**src/rtl/fire_expand3_ifm_reader_pkg.sv**
```systemverilog
// Shared constants, reader state encoding and a width helper for the
// expand-3x3 input feature-map reader.
package fire_pkg;

  localparam int WIDTH        = 16;
  localparam int CHIN         = 16;
  localparam int KERNEL_DIM   = 3;
  localparam int PAD          = 1;
  localparam int TAPS         = KERNEL_DIM * KERNEL_DIM * CHIN;
  localparam int FLUSH_CYCLES = 2;

  typedef enum logic [2:0] {
    IDLE  = 3'd0,
    RUN   = 3'd1,
    GAP   = 3'd2,
    FLUSH = 3'd3,
    DONE  = 3'd4
  } reader_state_e;

  // Counter width for a range of 'value' states; never narrower than one bit
  // so degenerate ranges still produce a legal vector.
  function automatic int clog2_min1(input int value);
    int result;
    if (value <= 2) begin
      result = 1;
    end else begin
      result = $clog2(value);
    end
    return result;
  endfunction

endpackage

```
**src/rtl/fire_expand3_ifm_reader_window_counter.sv**
```systemverilog
// Nested window walker: ch innermost, then kx, ky, ox, oy. Each advance
// steps one tap; after the very last tap of the frame every counter returns
// to zero so the next frame starts from pixel (0,0), tap 0.
module fmap_window_counter #(
  parameter int W_IN       = 64,
  parameter int CHIN       = 16,
  parameter int KERNEL_DIM = 3,
  parameter int CH_W       = fire_pkg::clog2_min1(CHIN),
  parameter int K_W        = fire_pkg::clog2_min1(KERNEL_DIM),
  parameter int P_W        = fire_pkg::clog2_min1(W_IN)
) (
  input  logic            clk,
  input  logic            rst,
  input  logic            clr,
  input  logic            advance,
  output logic [CH_W-1:0] ch,
  output logic [K_W-1:0]  kx,
  output logic [K_W-1:0]  ky,
  output logic [P_W-1:0]  ox,
  output logic [P_W-1:0]  oy,
  output logic            last_tap,
  output logic            last_pixel
);

  logic ch_last_s;
  logic kx_last_s;
  logic ky_last_s;
  logic ox_last_s;
  logic oy_last_s;

  // Terminal-value detection for every level of the nest.
  always_comb begin
    ch_last_s  = (ch == CH_W'(CHIN - 1));
    kx_last_s  = (kx == K_W'(KERNEL_DIM - 1));
    ky_last_s  = (ky == K_W'(KERNEL_DIM - 1));
    ox_last_s  = (ox == P_W'(W_IN - 1));
    oy_last_s  = (oy == P_W'(W_IN - 1));
    last_tap   = ch_last_s && kx_last_s && ky_last_s;
    last_pixel = ox_last_s && oy_last_s;
  end

  // Carry-chained counters; an inner level wrapping steps the next level.
  always_ff @(posedge clk or negedge rst) begin
    if (!rst) begin
      ch <= '0;
      kx <= '0;
      ky <= '0;
      ox <= '0;
      oy <= '0;
    end else if (clr) begin
      ch <= '0;
      kx <= '0;
      ky <= '0;
      ox <= '0;
      oy <= '0;
    end else if (advance) begin
      if (!ch_last_s) begin
        ch <= ch + CH_W'(1);
      end else begin
        ch <= '0;
        if (!kx_last_s) begin
          kx <= kx + K_W'(1);
        end else begin
          kx <= '0;
          if (!ky_last_s) begin
            ky <= ky + K_W'(1);
          end else begin
            ky <= '0;
            if (!ox_last_s) begin
              ox <= ox + P_W'(1);
            end else begin
              ox <= '0;
              if (!oy_last_s) begin
                oy <= oy + P_W'(1);
              end else begin
                oy <= '0;
              end
            end
          end
        end
      end
    end
  end

endmodule

```
**src/rtl/fire_expand3_ifm_reader.sv**
```systemverilog
// Feature-map reader for the expand-3x3 MAC array. Issues one RAM read per
// tap in window order, substitutes zeros for the pad-1 border, and presents
// activations with a continuous layer enable: TAPS taps plus GAP_CYCLES
// clear slots per output pixel.
module fire_expand3_ifm_reader #(
  parameter int W_IN       = 64,
  parameter int CHIN       = fire_pkg::CHIN,
  parameter int KERNEL_DIM = fire_pkg::KERNEL_DIM,
  parameter int WIDTH      = fire_pkg::WIDTH,
  parameter int GAP_CYCLES = 1,
  parameter int ADDR_W     = $clog2(W_IN * W_IN * CHIN)
) (
  input  logic              clk,
  input  logic              rst,
  input  logic              start_i,
  output logic              ram_rd_en_o,
  output logic [ADDR_W-1:0] ram_addr_o,
  input  logic [WIDTH-1:0]  ram_data_i,
  output logic              layer_en_o,
  output logic [WIDTH-1:0]  ifm_o,
  output logic              busy_o,
  output logic              done_o
);

  import fire_pkg::*;

  localparam int CH_W  = clog2_min1(CHIN);
  localparam int K_W   = clog2_min1(KERNEL_DIM);
  localparam int P_W   = clog2_min1(W_IN);
  // Two spare bits so that "coordinate minus pad" wraps far above W_IN and
  // a single unsigned compare catches both borders.
  localparam int C_W   = P_W + 2;
  localparam int GAP_W = clog2_min1(GAP_CYCLES);

  reader_state_e state_r;
  reader_state_e state_next;

  logic [GAP_W-1:0] gap_cnt_r;
  logic             flush_cnt_r;
  logic             last_frame_r;

  logic             issue_s;
  logic             gap_slot_s;
  logic             set_last_s;
  logic             cnt_clr_s;

  logic [CH_W-1:0]  ch_s;
  logic [K_W-1:0]   kx_s;
  logic [K_W-1:0]   ky_s;
  logic [P_W-1:0]   ox_s;
  logic [P_W-1:0]   oy_s;
  logic             last_tap_s;
  logic             last_pixel_s;

  logic [C_W-1:0]    iy_s;
  logic [C_W-1:0]    ix_s;
  logic              in_bounds_s;
  logic [ADDR_W-1:0] addr_s;

  logic tap1_r;
  logic pad1_r;
  logic vld1_r;
  logic tap2_r;
  logic pad2_r;
  logic vld2_r;

  fmap_window_counter #(
    .W_IN       (W_IN),
    .CHIN       (CHIN),
    .KERNEL_DIM (KERNEL_DIM),
    .CH_W       (CH_W),
    .K_W        (K_W),
    .P_W        (P_W)
  ) u_window_counter (
    .clk        (clk),
    .rst        (rst),
    .clr        (cnt_clr_s),
    .advance    (issue_s),
    .ch         (ch_s),
    .kx         (kx_s),
    .ky         (ky_s),
    .ox         (ox_s),
    .oy         (oy_s),
    .last_tap   (last_tap_s),
    .last_pixel (last_pixel_s)
  );

  // Input coordinate, border test and linear RAM address of the current tap.
  always_comb begin
    iy_s        = C_W'(oy_s) + C_W'(ky_s) - C_W'(PAD);
    ix_s        = C_W'(ox_s) + C_W'(kx_s) - C_W'(PAD);
    in_bounds_s = (iy_s < C_W'(W_IN)) && (ix_s < C_W'(W_IN));
    addr_s      = ((ADDR_W'(iy_s[P_W-1:0]) * ADDR_W'(W_IN)
                  + ADDR_W'(ix_s[P_W-1:0])) * ADDR_W'(CHIN))
                  + ADDR_W'(ch_s);
  end

  // Next-state and per-cycle slot decisions. A tap is issued on the start
  // edge itself so the first address is visible the cycle after start.
  always_comb begin
    state_next = state_r;
    issue_s    = 1'b0;
    gap_slot_s = 1'b0;
    set_last_s = 1'b0;
    cnt_clr_s  = 1'b0;
    case (state_r)
      IDLE: begin
        if (start_i) begin
          issue_s    = 1'b1;
          state_next = RUN;
        end else begin
          state_next = IDLE;
        end
      end
      RUN: begin
        issue_s = 1'b1;
        if (last_tap_s) begin
          set_last_s = last_pixel_s;
          state_next = GAP;
        end else begin
          state_next = RUN;
        end
      end
      GAP: begin
        gap_slot_s = 1'b1;
        if (gap_cnt_r == GAP_W'(GAP_CYCLES - 1)) begin
          if (last_frame_r) begin
            state_next = FLUSH;
          end else begin
            state_next = RUN;
          end
        end else begin
          state_next = GAP;
        end
      end
      FLUSH: begin
        if (flush_cnt_r == 1'(FLUSH_CYCLES - 1)) begin
          state_next = DONE;
        end else begin
          state_next = FLUSH;
        end
      end
      DONE: begin
        cnt_clr_s  = 1'b1;
        state_next = IDLE;
      end
      default: begin
        state_next = IDLE;
      end
    endcase
  end

  // State register plus gap/flush slot counters and the last-window marker.
  always_ff @(posedge clk or negedge rst) begin
    if (!rst) begin
      state_r      <= IDLE;
      gap_cnt_r    <= '0;
      flush_cnt_r  <= 1'b0;
      last_frame_r <= 1'b0;
    end else begin
      state_r <= state_next;
      if ((state_r == GAP) && (state_next == GAP)) begin
        gap_cnt_r <= gap_cnt_r + GAP_W'(1);
      end else begin
        gap_cnt_r <= '0;
      end
      if ((state_r == FLUSH) && (state_next == FLUSH)) begin
        flush_cnt_r <= flush_cnt_r + 1'b1;
      end else begin
        flush_cnt_r <= 1'b0;
      end
      if (set_last_s) begin
        last_frame_r <= 1'b1;
      end else if (state_r == DONE) begin
        last_frame_r <= 1'b0;
      end else begin
        last_frame_r <= last_frame_r;
      end
    end
  end

  // RAM request register; the address is held across padded taps and gaps.
  always_ff @(posedge clk or negedge rst) begin
    if (!rst) begin
      ram_rd_en_o <= 1'b0;
      ram_addr_o  <= '0;
    end else begin
      ram_rd_en_o <= issue_s && in_bounds_s;
      if (issue_s && in_bounds_s) begin
        ram_addr_o <= addr_s;
      end else begin
        ram_addr_o <= ram_addr_o;
      end
    end
  end

  // Slot/tap/pad flags travelling alongside the RAM access latency.
  always_ff @(posedge clk or negedge rst) begin
    if (!rst) begin
      tap1_r <= 1'b0;
      pad1_r <= 1'b0;
      vld1_r <= 1'b0;
      tap2_r <= 1'b0;
      pad2_r <= 1'b0;
      vld2_r <= 1'b0;
    end else begin
      tap1_r <= issue_s;
      pad1_r <= issue_s && !in_bounds_s;
      vld1_r <= issue_s || gap_slot_s;
      tap2_r <= tap1_r;
      pad2_r <= pad1_r;
      vld2_r <= vld1_r;
    end
  end

  // Activation and enable to the MAC array; pads and clear slots give zero.
  always_ff @(posedge clk or negedge rst) begin
    if (!rst) begin
      layer_en_o <= 1'b0;
      ifm_o      <= '0;
    end else begin
      layer_en_o <= vld2_r;
      if (tap2_r && !pad2_r) begin
        ifm_o <= ram_data_i;
      end else begin
        ifm_o <= '0;
      end
    end
  end

  // Handshake to the layer controller: busy from start, done after drain.
  always_ff @(posedge clk or negedge rst) begin
    if (!rst) begin
      busy_o <= 1'b0;
      done_o <= 1'b0;
    end else begin
      busy_o <= (state_next != IDLE);
      done_o <= (state_r == DONE);
    end
  end

endmodule

```
**config.mk**
```make
export PLATFORM = asap7
export DESIGN_NAME = fire_expand3_ifm_reader
export DESIGN_NICKNAME = d
export VERILOG_FILES = /design/src/rtl/fire_expand3_ifm_reader_pkg.sv /design/src/rtl/fire_expand3_ifm_reader_window_counter.sv /design/src/rtl/fire_expand3_ifm_reader.sv
export SDC_FILE = /design/constraint.sdc
export NUM_CORES = 1
export LEC_CHECK = 0
export BUFFER_PORTS_ARGS = -buffer_cell BUFx2_ASAP7_75t_R
export CAP_MARGIN = 25
export CORE_MARGIN = 1
export CORE_UTILIZATION = 47
export CORNER = TC
export DETAILED_ROUTE_END_ITERATION = 10
export PLACE_DENSITY = 0.65
export SLEW_MARGIN = 5
export SYNTH_ARGS = -nofsm -noshare
export SYNTH_HDL_FRONTEND = slang
export SYNTH_HIERARCHICAL = 1
export SYNTH_MINIMUM_KEEP_SIZE = 0
export SYNTH_SLANG_ARGS = --single-unit
```
**constraint.sdc**
```tcl
# times in ps, capacitances in fF
create_clock -name clk -period 520 [get_ports clk]
set_input_delay 104 -clock clk [delete_from_list [all_inputs] [get_ports clk]]
set_output_delay 104 -clock clk [all_outputs]
set_load 2 [all_outputs]
```
**asap7_excerpts/config.mk**
```make
# From asap7/config.mk (excerpt)
# The design's config.mk overrides what is set with ?=.
export DONT_USE_CELLS          = *x1p*_ASAP7* *xp*_ASAP7*
export DONT_USE_CELLS          += SDF* ICG*
export IO_PLACER_H             ?= M4
export IO_PLACER_V             ?= M5
export MIN_ROUTING_LAYER       ?= M2
export MIN_CLK_ROUTING_LAYER   ?= M4
export MAX_ROUTING_LAYER       ?= M7
```
**asap7_excerpts/tech.lef**
```lef
# From asap7/lef/asap7_tech_1x_201209.lef (excerpt)
LAYER M2
  TYPE ROUTING ;
  DIRECTION HORIZONTAL ;
  WIDTH 0.018 ;
  PITCH 0.045 0.036 ;
END M2
LAYER M3
  TYPE ROUTING ;
  DIRECTION VERTICAL ;
  PITCH 0.036 ;
  WIDTH 0.018 ;
END M3
LAYER M4
  TYPE ROUTING ;
  DIRECTION HORIZONTAL ;
  PITCH 0.048 ;
  WIDTH 0.024 ;
END M4
LAYER M5
  TYPE ROUTING ;
  DIRECTION VERTICAL ;
  PITCH 0.048 ;
  WIDTH 0.024 ;
END M5
LAYER M6
  TYPE ROUTING ;
  DIRECTION HORIZONTAL ;
  PITCH 0.064 ;
  WIDTH 0.032 ;
END M6
LAYER M7
  TYPE ROUTING ;
  DIRECTION VERTICAL ;
  PITCH 0.064 ;
  WIDTH 0.032 ;
  TYPE ROUTING ;
  DIRECTION VERTICAL ;
END M7
# From asap7/lef/asap7sc7p5t_28_R_1x_220121a.lef (excerpt)
SITE asap7sc7p5t
  CLASS CORE ;
  SIZE 0.054 BY 0.270 ;
END asap7sc7p5t
```
**asap7_excerpts/setRC.tcl**
```tcl
# From asap7/setRC.tcl (excerpt)
# Resistance in kohm and capacitance in fF, per um of wire. Final timing uses extracted values instead.
set_layer_rc -layer M2 -resistance 4.62311E-02 -capacitance 1.84542E-01
set_layer_rc -layer M3 -resistance 3.63251E-02 -capacitance 1.53955E-01
set_layer_rc -layer M4 -resistance 2.03083E-02 -capacitance 1.89434E-01
set_layer_rc -layer M5 -resistance 1.93005E-02 -capacitance 1.71593E-01
set_layer_rc -layer M6 -resistance 1.18619E-02 -capacitance 1.76146E-01
set_layer_rc -layer M7 -resistance 1.25311E-02 -capacitance 1.47030E-01
set_wire_rc -signal -resistance 3.23151E-02 -capacitance 1.73323E-01
set_wire_rc -clock -resistance 5.13971E-02 -capacitance 1.44549E-01
```
**asap7_excerpts/cells.lib**
```liberty
/* An excerpt, not the whole library; the values are those that the flow read. Cells: for some kinds
   of gate, the type with the most instances after synthesis (run 1). It also covers part of the
   worst setup path after layout (run 1). Some of that path's arcs have their delay table, with only
   the index points near the path's slews and loads. Where several tables fit an arc's edges, the
   slowest sets its delay; tables that set no delay on this path are left out. All files have the
   units and conditions of the first. Everything else is left out. */
/* asap7/lib/NLDM/asap7sc7p5t_INVBUF_RVT_TT_nldm_220122.lib.gz */
library (asap7sc7p5t_INVBUF_RVT_TT_nldm_211120) {
  delay_model : table_lookup;
  capacitive_load_unit (1,ff);
  leakage_power_unit : "1pW";
  time_unit : "1ps";
  voltage_unit : "1V";
  input_threshold_pct_fall : 50;
  input_threshold_pct_rise : 50;
  nom_temperature : 25;
  nom_voltage : 0.7;
  output_threshold_pct_fall : 50;
  output_threshold_pct_rise : 50;
  slew_lower_threshold_pct_fall : 10;
  slew_lower_threshold_pct_rise : 10;
  slew_upper_threshold_pct_fall : 90;
  slew_upper_threshold_pct_rise : 90;
  operating_conditions (PVT_0P7V_25C) {
    process : 1;
    temperature : 25;
    voltage : 0.7;
  }
  lu_table_template (delay_template_7x7_x1) {
    variable_1 : input_net_transition;
    variable_2 : total_output_net_capacitance;
  }
  cell (INVx1_ASAP7_75t_R) {
    area : 0.04374;
    leakage_power () {
      value : 51.1588;
    }
    pin (Y) {
      direction : output;
      function : "!A";
      timing () {
        related_pin : "A";
        timing_sense : negative_unate;
        timing_type : combinational;
        cell_fall (delay_template_7x7_x1) {
          index_1 ("40, 80, 160");
          index_2 ("2.88, 5.76, 11.52");
          values ( \
            "24.5832, 35.049, 53.655", \
            "33.1966, 47.1425, 68.0362", \
            "44.3655, 63.7283, 92.1292" \
          );
        }
      }
    }
    pin (A) {
      direction : input;
      capacitance : 0.619928;
    }
  }
}
/* asap7/lib/NLDM/asap7sc7p5t_OA_RVT_TT_nldm_211120.lib.gz */
library (asap7sc7p5t_OA_RVT_TT_nldm_211120) {
  lu_table_template (delay_template_7x7_x1) {
    variable_1 : input_net_transition;
    variable_2 : total_output_net_capacitance;
  }
  cell (OA21x2_ASAP7_75t_R) {
    area : 0.10206;
    leakage_power () {
      value : 177.822;
    }
    pin (Y) {
      direction : output;
      function : "(A1 * B) + (A2 * B)";
    }
    pin (A1) {
      direction : input;
      capacitance : 0.554684;
    }
    pin (A2) {
      direction : input;
      capacitance : 0.584891;
    }
    pin (B) {
      direction : input;
      capacitance : 0.572654;
    }
  }
  cell (OAI22x1_ASAP7_75t_R) {
    area : 0.1458;
    pin (Y) {
      direction : output;
      function : "(!A1 * !A2) + (!B1 * !B2)";
      timing () {
        related_pin : "B1";
        timing_sense : negative_unate;
        timing_type : combinational;
        when : "(A1 * A2 * !B2)";
        cell_rise (delay_template_7x7_x1) {
          index_1 ("20, 40");
          index_2 ("0.72, 1.44");
          values ( \
            "16.0716, 18.9829", \
            "20.0724, 23.5159" \
          );
        }
      }
    }
    pin (A1) {
      direction : input;
      capacitance : 1.07027;
    }
    pin (A2) {
      direction : input;
      capacitance : 1.2082;
    }
    pin (B1) {
      direction : input;
      capacitance : 0.978748;
    }
    pin (B2) {
      direction : input;
      capacitance : 1.12179;
    }
  }
}
/* asap7/lib/NLDM/asap7sc7p5t_SEQ_RVT_TT_nldm_220123.lib */
library (asap7sc7p5t_SEQ_RVT_TT_nldm_220123) {
  lu_table_template (delay_template_7x7) {
    variable_1 : input_net_transition;
    variable_2 : total_output_net_capacitance;
  }
  cell (DFFASRHQNx1_ASAP7_75t_R) {
    area : 0.37908;
    leakage_power () {
      value : 288.555;
    }
    pin (QN) {
      direction : output;
      function : "IQN";
      timing () {
        related_pin : "CLK";
        timing_sense : non_unate;
        timing_type : rising_edge;
        cell_rise (delay_template_7x7) {
          index_1 ("20, 40");
          index_2 ("5.76, 11.52");
          values ( \
            "84.197, 108.496", \
            "89.7751, 114.05" \
          );
        }
      }
    }
    pin (CLK) {
      direction : input;
      capacitance : 0.462899;
    }
    pin (D) {
      direction : input;
      capacitance : 0.561679;
    }
    pin (RESETN) {
      direction : input;
      capacitance : 0.73979;
    }
    pin (SETN) {
      direction : input;
      capacitance : 1.07945;
    }
    ff (IQN,IQNN) {
      clear : "!SETN";
      clocked_on : "CLK";
      next_state : "!D";
      preset : "!RESETN";
    }
  }
}
/* asap7/lib/NLDM/asap7sc7p5t_SIMPLE_RVT_TT_nldm_211120.lib.gz */
library (asap7sc7p5t_SIMPLE_RVT_TT_nldm_211120) {
  lu_table_template (delay_template_7x7_x1) {
    variable_1 : input_net_transition;
    variable_2 : total_output_net_capacitance;
  }
  cell (AND3x1_ASAP7_75t_R) {
    area : 0.08748;
    leakage_power () {
      value : 100.76;
    }
    pin (Y) {
      direction : output;
      function : "(A * B * C)";
    }
    pin (A) {
      direction : input;
      capacitance : 0.589755;
    }
    pin (B) {
      direction : input;
      capacitance : 0.553015;
    }
    pin (C) {
      direction : input;
      capacitance : 0.55229;
    }
  }
  cell (NAND2x1_ASAP7_75t_R) {
    area : 0.08748;
    pin (Y) {
      direction : output;
      function : "(!A) + (!B)";
      timing () {
        related_pin : "B";
        timing_sense : negative_unate;
        timing_type : combinational;
        cell_fall (delay_template_7x7_x1) {
          index_1 ("40, 80, 160");
          index_2 ("1.44, 2.88");
          values ( \
            "16.8992, 23.1671", \
            "21.3879, 30.0204", \
            "26.6206, 38.4652" \
          );
        }
      }
    }
    pin (A) {
      direction : input;
      capacitance : 0.990183;
    }
    pin (B) {
      direction : input;
      capacitance : 0.990331;
    }
  }
  cell (NOR2x1_ASAP7_75t_R) {
    area : 0.08748;
    pin (Y) {
      direction : output;
      function : "(!A * !B)";
      timing () {
        related_pin : "B";
        timing_sense : negative_unate;
        timing_type : combinational;
        cell_rise (delay_template_7x7_x1) {
          index_1 ("10, 20, 40");
          index_2 ("2.88, 5.76, 11.52");
          values ( \
            "18.3724, 29.6078, 52.0548", \
            "21.623, 32.8967, 55.2697", \
            "27.8606, 39.4473, 61.8779" \
          );
        }
      }
    }
    pin (A) {
      direction : input;
      capacitance : 1.00136;
    }
    pin (B) {
      direction : input;
      capacitance : 1.01718;
    }
  }
  cell (OR3x1_ASAP7_75t_R) {
    area : 0.08748;
    leakage_power () {
      value : 98.7865;
    }
    pin (Y) {
      direction : output;
      function : "(A) + (B) + (C)";
    }
    pin (A) {
      direction : input;
      capacitance : 0.591509;
    }
    pin (B) {
      direction : input;
      capacitance : 0.553062;
    }
    pin (C) {
      direction : input;
      capacitance : 0.553348;
    }
  }
  cell (OR5x1_ASAP7_75t_R) {
    area : 0.11664;
    pin (Y) {
      direction : output;
      function : "(A) + (B) + (C) + (D) + (E)";
      timing () {
        related_pin : "E";
        timing_sense : positive_unate;
        timing_type : combinational;
        cell_fall (delay_template_7x7_x1) {
          index_1 ("20, 40, 80");
          index_2 ("1.44, 2.88");
          values ( \
            "52.9409, 60.2208", \
            "56.1852, 63.4548", \
            "61.1164, 68.4875" \
          );
        }
      }
    }
    pin (A) {
      direction : input;
      capacitance : 0.516661;
    }
    pin (B) {
      direction : input;
      capacitance : 0.469667;
    }
    pin (C) {
      direction : input;
      capacitance : 0.468006;
    }
    pin (D) {
      direction : input;
      capacitance : 0.468636;
    }
    pin (E) {
      direction : input;
      capacitance : 0.505944;
    }
  }
}
```
After elaboration in Yosys (flattened, before gate mapping)
Cells that the tools add are included.

storage, ports and cells
  memories kept = 0
  bits in read-only memories = 0
  memory bits (writable) = 0
  input bits = 19
  bits in latches = 0
  register bits after elaboration = 68
  word-level logic and storage cells = 113

cells by class
  multiply operators = 0
  eq/ne operators = 11
  reductions and logical operators = 24
  shifts and indexed selects = 0
  bitwise operators = 0
  div/mod/pow operators = 0
  order comparisons = 2
  multiplexer cells = 42
  $add $sub $neg = 13

operator list
  kind                                                 number
  two-way mux 6 bit                                    13
  two-way mux 2 bit                                    11
  adder 16 x 4 -> 16 bit                               1
  < comparator 8 x 7 -> 1 bit (second input constant)  2
  two-way mux 16 bit                                   1
  subtractor 7 x 1 -> 8 bit (second input constant)    2
  adder 6 x 2 -> 7 bit                                 2
  adder 12 x 6 -> 12 bit                               1
  adder 6 x 1 -> 6 bit (second input constant)         2
  == test 3 x 2 -> 1 bit (second input constant)       4
  == test 6 bit (second input constant)                2
  two-way mux 4 bit                                    3
  case mux 3 bit (4 select lines)                      1
  nonzero test 2 bit                                   6
  two-way mux 1 bit                                    10
  logical AND 1 bit                                    9
  two-way mux 3 bit                                    2
  AND reduction 5 bit                                  1
  adder 2 x 1 -> 2 bit (second input constant)         2
  adder 4 x 1 -> 4 bit (second input constant)         1
  == test 2 bit (second input constant)                2
  == test 4 bit (second input constant)                1
  AND reduction 4 bit                                  1
  == test 3 x 1 -> 1 bit (second input constant)       1
  other kinds (9)                                      11

Longest topological paths before layout
Gate-level depths: netlist (run 1).

  word-level depth = 8
  mapped depth = 10
  mapped depth without buffers = 9

Hierarchy
Netlist (run 1), hierarchy kept.

by module, submodules not included
  module                   area each (um^2)  instances  cells an instance
  fire_expand3_ifm_reader  33.199            1          224
  fmap_window_counter      18.269            1          135

Worst setup path after synthesis (run 1)
No wires, ideal clock.

  kind = reg-to-reg
  start = register state_r[0]
  end = register u_window_counter.oy[2]
  setup time = 8.4 ps
  period minus slack after synthesis = 350.9 ps
  buffers on the path = 2
  required time = 511.6 ps
  arrival = 342.5 ps
  stages on the path, launching flop included = 10
  setup slack = 169.1 ps
  cells stage by stage = DFFASRHQNx1 BUFx2 INVx1 OAI21x1 INVx1 INVx1 OR5x1 BUFx3 OR4x1 AO22x2

between the ends
  longest elaborated chain between the ends = 4
  elaborated cells between the ends (all ways) = 12
  those cells by class = eq/ne (2); mux (3); reduce/logical (7)

ends and longest elaborated chain
  element                                                             RTL line                                      text
  from (decl)                                                         fire_expand3_ifm_reader.sv:35                 reader_state_e state_r;
  from (signal assigned)                                              fire_expand3_ifm_reader.sv:161                state_r <= state_next;
  == test 3 x 1 -> 1 bit / logical NOT 3 bit (equally long branches)  fire_expand3_ifm_reader.sv:106                case (state_r)
  case mux 1 bit (2 select lines) (*)                                 fire_expand3_ifm_reader.sv:106
  named net issue_s                                                   fire_expand3_ifm_reader.sv:42                 logic issue_s;
  nonzero test 2 bit (no source line) (*)                             n/a
  AND reduction 5 bit (no source line) (*)                            n/a
  to (signal assigned)                                                fire_expand3_ifm_reader_window_counter.sv:74  oy <= oy + P_W'(1);
  to (decl)                                                           fire_expand3_ifm_reader_window_counter.sv:20  output logic [P_W-1:0] oy,

The timed path passes the listed nets; every way through them passes the cells marked *.
A chain may end at the register's enable or synchronous reset.

Final worst setup path (run 1)
  start = register state_r[1]
  end = register u_window_counter.ky[1]

between the ends
  longest elaborated chain between the ends = 4
  elaborated cells between the ends (all ways) = 10
  those cells by class = eq/ne (2); mux (3); reduce/logical (5)

ends and longest elaborated chain
  element                               RTL line                                      text
  == test 3 bit (*)                     fire_expand3_ifm_reader.sv:106
  two-way mux 1 bit (*)                 fire_expand3_ifm_reader.sv:106
  named net cnt_clr_s                   fire_expand3_ifm_reader.sv:45                 logic cnt_clr_s;
  nonzero test 2 bit (no source line)   n/a
  AND reduction 3 bit (no source line)  n/a
  to (signal assigned)                  fire_expand3_ifm_reader_window_counter.sv:66  ky <= ky + K_W'(1);
  to (decl)                             fire_expand3_ifm_reader_window_counter.sv:18  output logic [K_W-1:0] ky,

Marks and branches as above.

Cells and area after synthesis (run 1), for the excerpt's cell types
instances and area
  cell                           number  area of all instances (um^2)
  INVx1                          79      3.455
  DFFASRHQNx1                    67      25.398
  OA21x2                         26      2.654
  AND3x1                         25      2.187
  OR3x1                          18      1.575
  NOR2x1                         11      0.962
  OR5x1                          3       0.350
  NAND2x1                        2       0.175
  OAI22x1                        1       0.146
  types not in the excerpt (27)  127     14.565
  all cells                      359     51.467

Worst setup path after layout (run 1), arc by arc
Extracted parasitics: loads include the wires, and delays are computed at the effective capacitance, not at the whole load.

launch
  kind = reg-to-reg
  launch clock arrival = 62.4 ps

arc by arc
  cell         arc        transitions   input wire delay (ps)  input slew (ps)  output load (fF)  arc delay (ps)
  DFFASRHQNx1  CLK -> QN  rise -> rise  0.0                    33.6             6.40              90.5
  NAND2x1      B -> Y     rise -> fall  0.4                    70.3             1.72              21.8
  NOR2x1       B -> Y     fall -> rise  0.1                    26.9             10.90             54.2
  INVx1        A -> Y     rise -> fall  2.4                    105.6            10.30             70.1
  OA31x2       B1 -> Y    fall -> fall  1.0                    95.2             3.41              60.4
  OR5x1        E -> Y     fall -> fall  0.2                    23.2             2.13              56.9
  OAI22x1      B1 -> Y    fall -> rise  0.2                    28.0             0.66              17.4

at the end point
  arrival = 438.0 ps
  required time = 561.8 ps
  setup slack = 123.8 ps

==> impl_metrics.tcl, run 1 <==
set metrics [dict create \
    status "completed" \
    fin_nets 499 \
    ys.warnings.count 33 \
    synth-seq-area-share_pct 49.35 \
    area_growth_syn_to_layout_pct 19.18 \
    maxSlewViolCount 0 \
    crit_fanout 16 \
    fin_util_pct 57.36 \
    rrSetupSlack_ps 124 \
    hp-class "in2async" \
    period_needed_ps 396.2 \
    ir_worst_vdd_uv 4422 \
    grt_setup_unrepaired "no" \
    cts.sinks 67 \
    leakage_nw 41.18 \
    worstPathArrival_ps 438 \
    fmax_mhz 2524 \
    cp-startpoint "state_r[1]$_DFF_PN0_" \
    drtPass1Iterations 4 \
    cts_buffer_depth 2 \
    wl_per_cell_um 1.642 \
    cts-buffers-inserted 9 \
    setup_viol 0 \
    place_hpwl_um 695.6 \
    synth_area_leader_cell "DFFASRHQNx1" \
    nFillCells 580 \
    die-height_um 12.46 \
    num_rows 38 \
    ioPinCount 55 \
    vias 3550 \
    htreeDepth 3 \
    ys_seq_elements 67 \
    drv_cap 0 \
    synth_top_area_share_pct 49.35 \
    postRouteWirelength_um 918 \
    core_area_sq_um 106.9 \
    num_antenna_cells 0 \
    drc 0 \
    fin_area_sq_um 61.34 \
    path_class "reg2reg" \
    via_per_inst 6.351 \
    portBuffers 54 \
    grt_pass1_wl_mm 1.525 \
    fp.dieArea_sq_um 155.4 \
    clock_skew_ps 5.845 \
    start_kind "flop" \
    slew-limit-headroom_pct 58.35 \
    cts_setup_buffers 0 \
    drt_iter0_markers 144 \
    power-per-cell-area_nw_per_um2 10980 \
    worstPathRequired_ps 562 \
    tightestPinTransition_ps 133.3 \
    clkTransAtPathRegs_ps 34 \
    finalWorstSetupSlack_ps 123.8 \
    cp-endpoint "u_window_counter/ky[1]$_DFFE_PN0P_" \
    synth.top_cells.by_area "DFFASRHQNx1 (49%), INVx1 (6.7%), OA21x2 (5.2%), AND3x1 (4.2%), XNOR2x2 (3.4%)" \
    synthArstFlopShare_pct 100.0 \
    cts_resized 0 \
    drive_above_1_share_pct 29.19 \
    finalCritPeriodShare_pct 76.20 \
    start_util_pct 48.13 \
    synth_area_sq_um 51.47 \
    r2r-end "u_window_counter/ky[1]$_DFFE_PN0P_" \
    gp_congestion 0.5509 \
    ant_nets 0 \
    worstRegToRegCells 6 \
    grt_max_degree 59 \
    grt_util_all_layers_pct 7.598 \
    cp-end-kind "flop" \
    fin_setup_tns_ps 0 \
    clk_latency_ps 63 \
    grt_pass1_vias 3208 \
    power_mw 0.6736 \
    dieWidth_um 12.46 \
    cts_tree "done" \
    rr_startpoint "state_r[1]$_DFF_PN0_" \
    root_buffer "BUFx2" \
    avgSynthCellArea_sq_um 0.1434 \
    hold_buffers 0 \
    grt-ovfl-total 0 \
    hold_viol_final 0 \
    syn_inst 359 \
    synth_ff_type "DFFASRHQNx1" \
    ys_types 36 \
    pre_cts_ws_ps 131.0 \
    placed_area_sq_um 59.09 \
]
[report_power, final]
group / internal, mW / total [mW] / switching [mW]
Clock: 0.0468 / 0.100 / 0.0533
Sequential: 0.210 / 0.249 / 0.0391
Combinational: 0.158 / 0.325 / 0.167
[worst max-delay path: stages, from the launching register on]
cell and delay [ps]:
DFFASRHQNx1 91, NAND2x1 22, NOR2x1 54, INVx1 70
OA31x2 60, OR5x1 57, OAI22x1 17
[cells in the mapped netlist (4+ instances only)]
cell / instances
DFFASRHQNx1: 67
OR3x1: 18
XNOR2x2: 11
NOR2x1: 11
OR2x2: 4
AND4x1: 10
AO21x1: 17
OR4x1: 17
AND3x1: 25
AND5x1: 8
OAI21x1: 7
INVx1: 79
OA21x2: 26
AND2x2: 11
BUFx2: 8
[layout by cell type (no fill, tap or decap), drive strengths merged]
cell type / netlist / layout
FA: 2 / 2
AND5: 8 / 8
OR4: 19 / 19
OA21: 26 / 26
AND3: 25 / 25
OA211: 2 / 2
NOR3: 2 / 2
AND4: 10 / 10
XOR2: 3 / 3
INV: 80 / 83
AO221: 1 / 1
AND2: 11 / 11
NOR2: 12 / 12
OA31: 3 / 3
BUF: 15 / 71
OAI21: 7 / 7
DFFASRHQN: 67 / 67
AOI21: 3 / 3
OR2: 4 / 4
AO22: 3 / 3
OR5: 3 / 3
AO31: 1 / 1
OR3: 18 / 18
AO21: 17 / 17
OAI22: 1 / 1
NAND2: 2 / 2
AOI211: 1 / 1
XNOR2: 11 / 11
TIEHI: 2 / 67
[stage by stage]
| step | hold WS [ps] | std cells |
|---|---|---|
| global route | 23.74 | 559 |
| floorplan | 46.63 | 424 |
| finish | 29.77 | 559 |
| global placement | 46.75 | 541 |
| detailed placement | 47.30 | 541 |
| CTS | 40.92 | 557 |
[area by class of cell]
type | count | area [sq um] | share of cell area (%)
clock inverter | 3 | 0.2187 | 0.3565
multi-input combinational | 195 | 20.92 | 34.11
clock buffer | 13 | 1.385 | 2.258
tie | 67 | 2.931 | 4.778
tap | 76 | 2.216 | 3.613
timing repair buffer | 58 | 4.753 | 7.749
sequential | 67 | 25.40 | 41.41
inverter | 80 | 3.514 | 5.729
[sequential cells by signal, indices dropped and copies added (netlist names), 2 cells and up]
| signal | count |
|---|---|
| u_window_counter/kx | 2 |
| u_window_counter/ox | 6 |
| u_window_counter/ch | 4 |
| u_window_counter/oy | 6 |
| ram_addr_o | 16 |
| ifm_o | 16 |
| u_window_counter/ky | 2 |
| state_r | 3 |
[cell families (layout without fill, tap and decap cells)]
logic type | Yosys count | after routing | synth area share (%)
fa+ha+maj | 2 | 2 | 0.7932
compound gates | 65 | 65 | 14.22
flops | 67 | 67 | 49.35
simple gates | 114 | 114 | 21.27
xor+xnor | 14 | 14 | 4.363
other cells | 2 | 67 | 0.1700
buf+inv | 95 | 154 | 9.830
[how the worst min path moves through the flow]
| stage | startpoint | endpoint | slack (ps) | cells past startpoint |
|---|---|---|---|---|
| detailed placement | vld2_r$_DFF_PN0_ | layer_en_o$_DFF_PN0_ | 47 | 1 |
| floorplan | vld2_r$_DFF_PN0_ | layer_en_o$_DFF_PN0_ | 47 | 1 |
| CTS | vld1_r$_DFF_PN0_ | vld2_r$_DFF_PN0_ | 41 | 1 |
| global route | rst | u_window_counter/ox[1]$_DFFE_PN0P_ | 24 | 1 |
| global placement | pad1_r$_DFF_PN0_ | pad2_r$_DFF_PN0_ | 47 | 1 |
| finish | rst | u_window_counter/ox[1]$_DFFE_PN0P_ | 30 | 1 |
[routing by layer]
metal / track usage, % / vias up / wire length, um
M1: - / 1364 / -
M2: 18.17 / 1945 / 349
M3: 14.54 / 212 / 436
M4: 2.565 / 29 / 103
M5: 2.274 / 0 / 28
M6: 0 / 0 / 0
M7: 0 / - / 0
Note: power is estimated with default switching activity, not from simulation.
==> inputs of run 2 (changes only) <==
- ABC_AREA: unset -> 1
- PLACE_DENSITY: 0.65 -> 0.64
- clock period: 520 -> 413 ps (I/O delays scaled with it)
==> impl_metrics.tcl, run 2 <==
set metrics [dict create \
    status "completed" \
    hp-start "ram_data_i[0]" \
    synth_most_common_cell "INVx1" \
    slew-limit-headroom_pct 48.40 \
    clock_skew_ps 4.378 \
    fmax_mhz 2754 \
    cts_tree "done" \
    dieWidth_um 13.36 \
    core_area_sq_um 124.9 \
    synth-seq-area-share_pct 41.90 \
    cts_resized 0 \
    cp-startpoint "u_window_counter/ox[0]$_DFFE_PN0P_" \
    maxSlewViolCount 0 \
    r2r-end "ram_addr_o[13]$_DFFE_PN0P_" \
    clkTransAtPathRegs_ps 25 \
    ir_worst_vdd_uv 7996 \
    place_hpwl_um 752.3 \
    synth_area_sq_um 60.62 \
    synth_area_leader_cell "DFFASRHQNx1" \
    cts_setup_buffers 0 \
    ant_nets 0 \
    synth_commonest_cells "INVx1 (80), DFFASRHQNx1 (67), NOR2x1 (34)" \
    synthArstFlopShare_pct 100.0 \
    synth.top_cells.by_area "DFFASRHQNx1 (42%), INVx1 (5.8%), OAI21x1 (5.6%), NAND3x1 (5.0%), NOR2x1 (4.9%)" \
    cts_buffer_depth 2 \
    fin_setup_tns_ps 0 \
    portBuffers 54 \
    postRouteWirelength_um 968 \
    drv_cap 0 \
    cts.sinks 67 \
    crit_fanout 6 \
    hp-class "in2reg" \
    crit_cells 10 \
    nFillCells 665 \
    gp_congestion 0.5485 \
    placed_area_sq_um 69.27 \
    cp-endpoint "ram_addr_o[13]$_DFFE_PN0P_" \
    tightestPinTransition_ps 165.1 \
    path_class "reg2reg" \
    ys_types 32 \
    cp-end-kind "flop" \
    avgSynthCellArea_sq_um 0.1461 \
    ys.warnings.count 33 \
    power-per-cell-area_nw_per_um2 15070 \
    drc 0 \
    hold_buffers 0 \
    rr_startpoint "u_window_counter/ox[0]$_DFFE_PN0P_" \
    die-height_um 13.36 \
    synth_ff_type "DFFASRHQNx1" \
    via_per_inst 5.873 \
    crit_top_cell "INVx1" \
    critPathBufInv 3 \
    root_buffer "BUFx4" \
    grt_pass1_wl_mm 1.625 \
    clk_latency_ps 63 \
    setup_viol 0 \
    fin_util_pct 56.96 \
    start_kind "flop" \
    drt_iter0_markers 99 \
    worstPathArrival_ps 408 \
    fin_area_sq_um 71.17 \
    wl_per_cell_um 1.537 \
    crit_path_max_incr_delay_ps 81 \
    leakage_nw 48.60 \
    vias 3700 \
    worstRegToRegCells 10 \
    start_util_pct 48.52 \
    ys_seq_elements 67 \
    grt_max_degree 35 \
    grt_pass1_vias 3561 \
    crit_family "simple AND/OR/NAND/NOR gates" \
    num_rows 41 \
    top_regs "ifm_o x16, ram_addr_o x16" \
    fp.dieArea_sq_um 178.4 \
    critical_path.slowest_cell "DFFASRHQNx1" \
    synth_top_area_share_pct 41.90 \
    finalCritPeriodShare_pct 87.92 \
    most-common-layout-cells "INVx1 (80), DFFASRHQNx1 (67), TIEHIx1 (67)" \
    grt-ovfl-total 0 \
    grt_setup_unrepaired "no" \
    htreeDepth 3 \
    hold_depth 2 \
    worstPathRequired_ps 458 \
    hold_viol_final 0 \
    worstPathCellList "INVx1, NOR2x1, AOI21x1, INVx1, OAI21x1, NAND2x1, NOR2x2, BUFx3, NAND3x2, NAND2x2" \
    final_common_cell "INVx1" \
    drtPass1Iterations 4 \
    fin_nets 564 \
    num_antenna_cells 0 \
    period_needed_ps 363.1 \
    syn_inst 415 \
    drive_above_1_share_pct 26.64 \
    ioPinCount 55 \
    area_growth_syn_to_layout_pct 17.39 \
    rrSetupSlack_ps 50 \
    cts-buffers-inserted 9 \
    grt_util_all_layers_pct 7.026 \
]
==> run 2: routing by layer <==
layer	global-route usage [%]	up-vias	routed length, um
M7	0	-	0
M2	15.44	2049	379
M1	-	1468	-
M4	2.193	43	56
M6	0	0	0
M5	2.481	0	38
M3	14.37	140	495
==> run 2: worst min path at each step <==
| stage | slack [ps] | end |
|---|---|---|
| 2_1_floorplan | 47 | layer_en_o$_DFF_PN0_ |
| 3_5_place_dp | 48 | tap2_r$_DFF_PN0_ |
| 5_1_grt | 25 | ifm_o[12]$_DFF_PN0_ |
| 6_report | 31 | ifm_o[0]$_DFF_PN0_ |
| 4_1_cts | 29 | ifm_o[9]$_DFF_PN0_ |
| 3_3_place_gp | 47 | vld2_r$_DFF_PN0_ |
==> run 2: area by class of cell <==
class / instances / area, sq um / area share (%)
Sequential cell: 67 / 25.40 / 35.69
Inverter: 89 / 4.112 / 5.778
Timing Repair Buffer: 61 / 4.666 / 6.556
Tie cell: 67 / 2.931 / 4.118
Multi-Input combinational cell: 248 / 29.77 / 41.84
Clock buffer: 10 / 1.123 / 1.578
Clock inverter: 6 / 0.7727 / 1.086
Tap cell: 82 / 2.391 / 3.360
==> run 2: logic make-up (layout without fill, tap and decap cells) <==
| family | Yosys count | after routing | synth area share [%] |
|---|---|---|---|
| and+or+nand+nor | 162 | 162 | 31.84 |
| buffers and inverters | 98 | 166 | 8.850 |
| DFF | 67 | 67 | 41.90 |
| AOI/OAI and AO/OA | 66 | 66 | 11.83 |
| xor gates and xnor gates | 18 | 18 | 4.762 |
| adders and majority gates | 2 | 2 | 0.6734 |
| other | 2 | 67 | 0.1443 |
==> run 2: metrics by stage <==
stage | hold WS (ps) | power (mW) | worst slack, ps | instances
2_1_floorplan | 46.63 | 0.8638 | 43.18 | 480
3_3_place_gp | 46.84 | 0.9414 | 57.16 | 614
3_5_place_dp | 47.54 | 0.9483 | 52.33 | 614
4_1_cts | 29.41 | 1.082 | 50.31 | 630
5_1_grt | 25.37 | 1.121 | 33.94 | 630
6_report | 31.26 | 1.072 | 49.89 | 630
==> run 2: power by group <==
group / total [mW] / switching [mW] / internal, mW
Clock: 0.136 / 0.0782 / 0.0574
Sequential: 0.306 / 0.0413 / 0.264
Combinational: 0.631 / 0.373 / 0.258
==> inputs of run 3 (changes only) <==
- GPL_TIMING_DRIVEN: unset -> 0
==> impl_metrics.tcl, run 3 (synthesis results as in run 2) <==
set metrics [dict create \
    most-common-layout-cells "INVx1 (80), DFFASRHQNx1 (67), TIEHIx1 (67)" \
    grt_pass1_wl_mm 1.654 \
    ir_worst_vdd_uv 10030 \
    final_cells 639 \
    leakage_nw 51.93 \
    fmax_mhz 2623 \
    place_inst 616 \
    worstPathCellList "INVx1, AND3x1, NOR2x2, INVx5, BUFx6f, AOI21x1, NOR3x2, BUFx6f, NAND3x1, NAND2x2" \
    cts.sinks 67 \
    finalWorstSetupSlack_ps 31.74 \
    gp_congestion 0.5454 \
    clkTransAtPathRegs_ps 22 \
    slew-limit-headroom_pct 71.73 \
    area_growth_syn_to_layout_pct 19.79 \
    clk_latency_ps 63 \
    fin_util_pct 58.13 \
    htreeDepth 3 \
    ioPinCount 55 \
    crit_fanout 15 \
    pre_cts_ws_ps -9.771 \
    clock_skew_ps 3.895 \
    critical_path.slowest_cell "DFFASRHQNx1" \
    status "completed" \
    grt-ovfl-total 0 \
    hp-class "in2async" \
    place_hpwl_um 745 \
    core_area_sq_um 124.9 \
    cp-end-kind "flop" \
    crit_path_max_incr_delay_ps 67 \
    hold_buffers 0 \
    fp.dieArea_sq_um 178.4 \
    via_per_inst 5.870 \
    vias 3751 \
    root_buffer "BUFx4" \
    drt_iter0_markers 59 \
    crit_top_cell "BUFx6f" \
    postRouteWirelength_um 964 \
    drc 0 \
    grt_pass1_vias 3560 \
    maxSlewViolCount 0 \
    cts_tree "done" \
    ant_nets 0 \
    num_rows 41 \
    final_common_cell "INVx1" \
    nFillCells 658 \
    cts_buffer_depth 2 \
    drive_above_1_share_pct 27.83 \
    hold_viol_final 0 \
    grt_max_degree 68 \
    portBuffers 54 \
    wl_per_cell_um 1.509 \
    setup_viol 0 \
    num_antenna_cells 0 \
    fin_nets 573 \
    die-height_um 13.36 \
    drv_cap 0 \
    drtPass1Iterations 3 \
    worstPathArrival_ps 427 \
    period_needed_ps 381.3 \
    finalCritPeriodShare_pct 92.32 \
    tightestPinTransition_ps 90.48 \
    start_kind "flop" \
    grt_setup_unrepaired "no" \
    path_class "reg2reg" \
    cts-buffers-inserted 9 \
    power-per-cell-area_nw_per_um2 15070 \
    dieWidth_um 13.36 \
    worstPathRequired_ps 459 \
    grt_util_all_layers_pct 7.207 \
    start_util_pct 48.52 \
    top_regs "ifm_o x16, ram_addr_o x16" \
]
## run 3: worst paths after layout
| check | start | end | slack, ps | cells after the start |
|---|---|---|---|---|
| setup / recovery | state_r[0]$_DFF_PN0_ | u_window_counter/oy[0]$_DFFE_PN0P_ | 32 | 10 |
| hold / removal | rst | u_window_counter/ox[2]$_DFFE_PN0P_ | 26 | 1 |
| setup reg to reg | state_r[0]$_DFF_PN0_ | u_window_counter/oy[0]$_DFFE_PN0P_ | 32 | 10 |
| hold reg to reg | vld1_r$_DFF_PN0_ | vld2_r$_DFF_PN0_ | 43 | 1 |
| max in group asynchronous | rst | ram_addr_o[13]$_DFFE_PN0P_ | 311 | 2 |
| min in group clk | ram_data_i[13] | ifm_o[13]$_DFF_PN0_ | 32 | 2 |
## run 3: per-stage QoR
stage	hold WS [ps]	total power, mW	area (sq um)	TNS (ps)
2_1_floorplan	46.63	0.8638	63.47	0
3_3_place_gp	47.06	0.9518	69.79	-26.34
3_5_place_dp	47.35	0.9573	69.79	-38.09
4_1_cts	29.12	1.092	71.51	0
5_1_grt	23.07	1.145	72.62	0
6_report	25.93	1.094	72.62	0
## run 3: cell type report
type | count | area, sq um | share of cell area [%]
timing repair buffer | 61 | 5.016 | 6.906
clock buffer | 11 | 1.298 | 1.787
buffer | 9 | 1.254 | 1.727
clock inverter | 5 | 0.4228 | 0.5822
tie | 67 | 2.931 | 4.035
inverter | 89 | 4.141 | 5.702
multi-input combinational | 248 | 29.77 | 41.00
sequential | 67 | 25.40 | 34.97
tap | 82 | 2.391 | 3.293
## run 3: power breakdown
part / leakage [nW] / internal [mW] / switching (mW) / total [mW]
registers: 11.4 / 0.264 / 0.0384 / 0.303
logic: 38.4 / 0.276 / 0.379 / 0.655
clock network: 2.11 / 0.0631 / 0.0729 / 0.136
total: 51.9 / 0.604 / 0.491 / 1.09
## run 3: critical path: cells and delay by family (launching register included)
kind / cells / cell delay [ps]
AOI/OAI and AO/OA: 1 / 26
DFF: 1 / 67
buffers and inverters: 4 / 120
and+or+nand+nor: 5 / 137
## run 3: metal layers
| metal | GRT usage, % | wire (um) | share of wire, % |
|---|---|---|---|
| M6 | 0 | 0 | 0 |
| M3 | 13.87 | 475 | 49 |
| M7 | 0 | 0 | 0 |
| M2 | 16.46 | 382 | 40 |
| M5 | 3.177 | 42 | 4.4 |
| M4 | 2.103 | 64 | 6.6 |
## run 3: repair_timing
item | CTS | global route
hold endpoints to repair | 0 | 0
resized for setup | 0 | 2
setup endpoints to repair | 0 | 13
setup buffers | 0 | 5
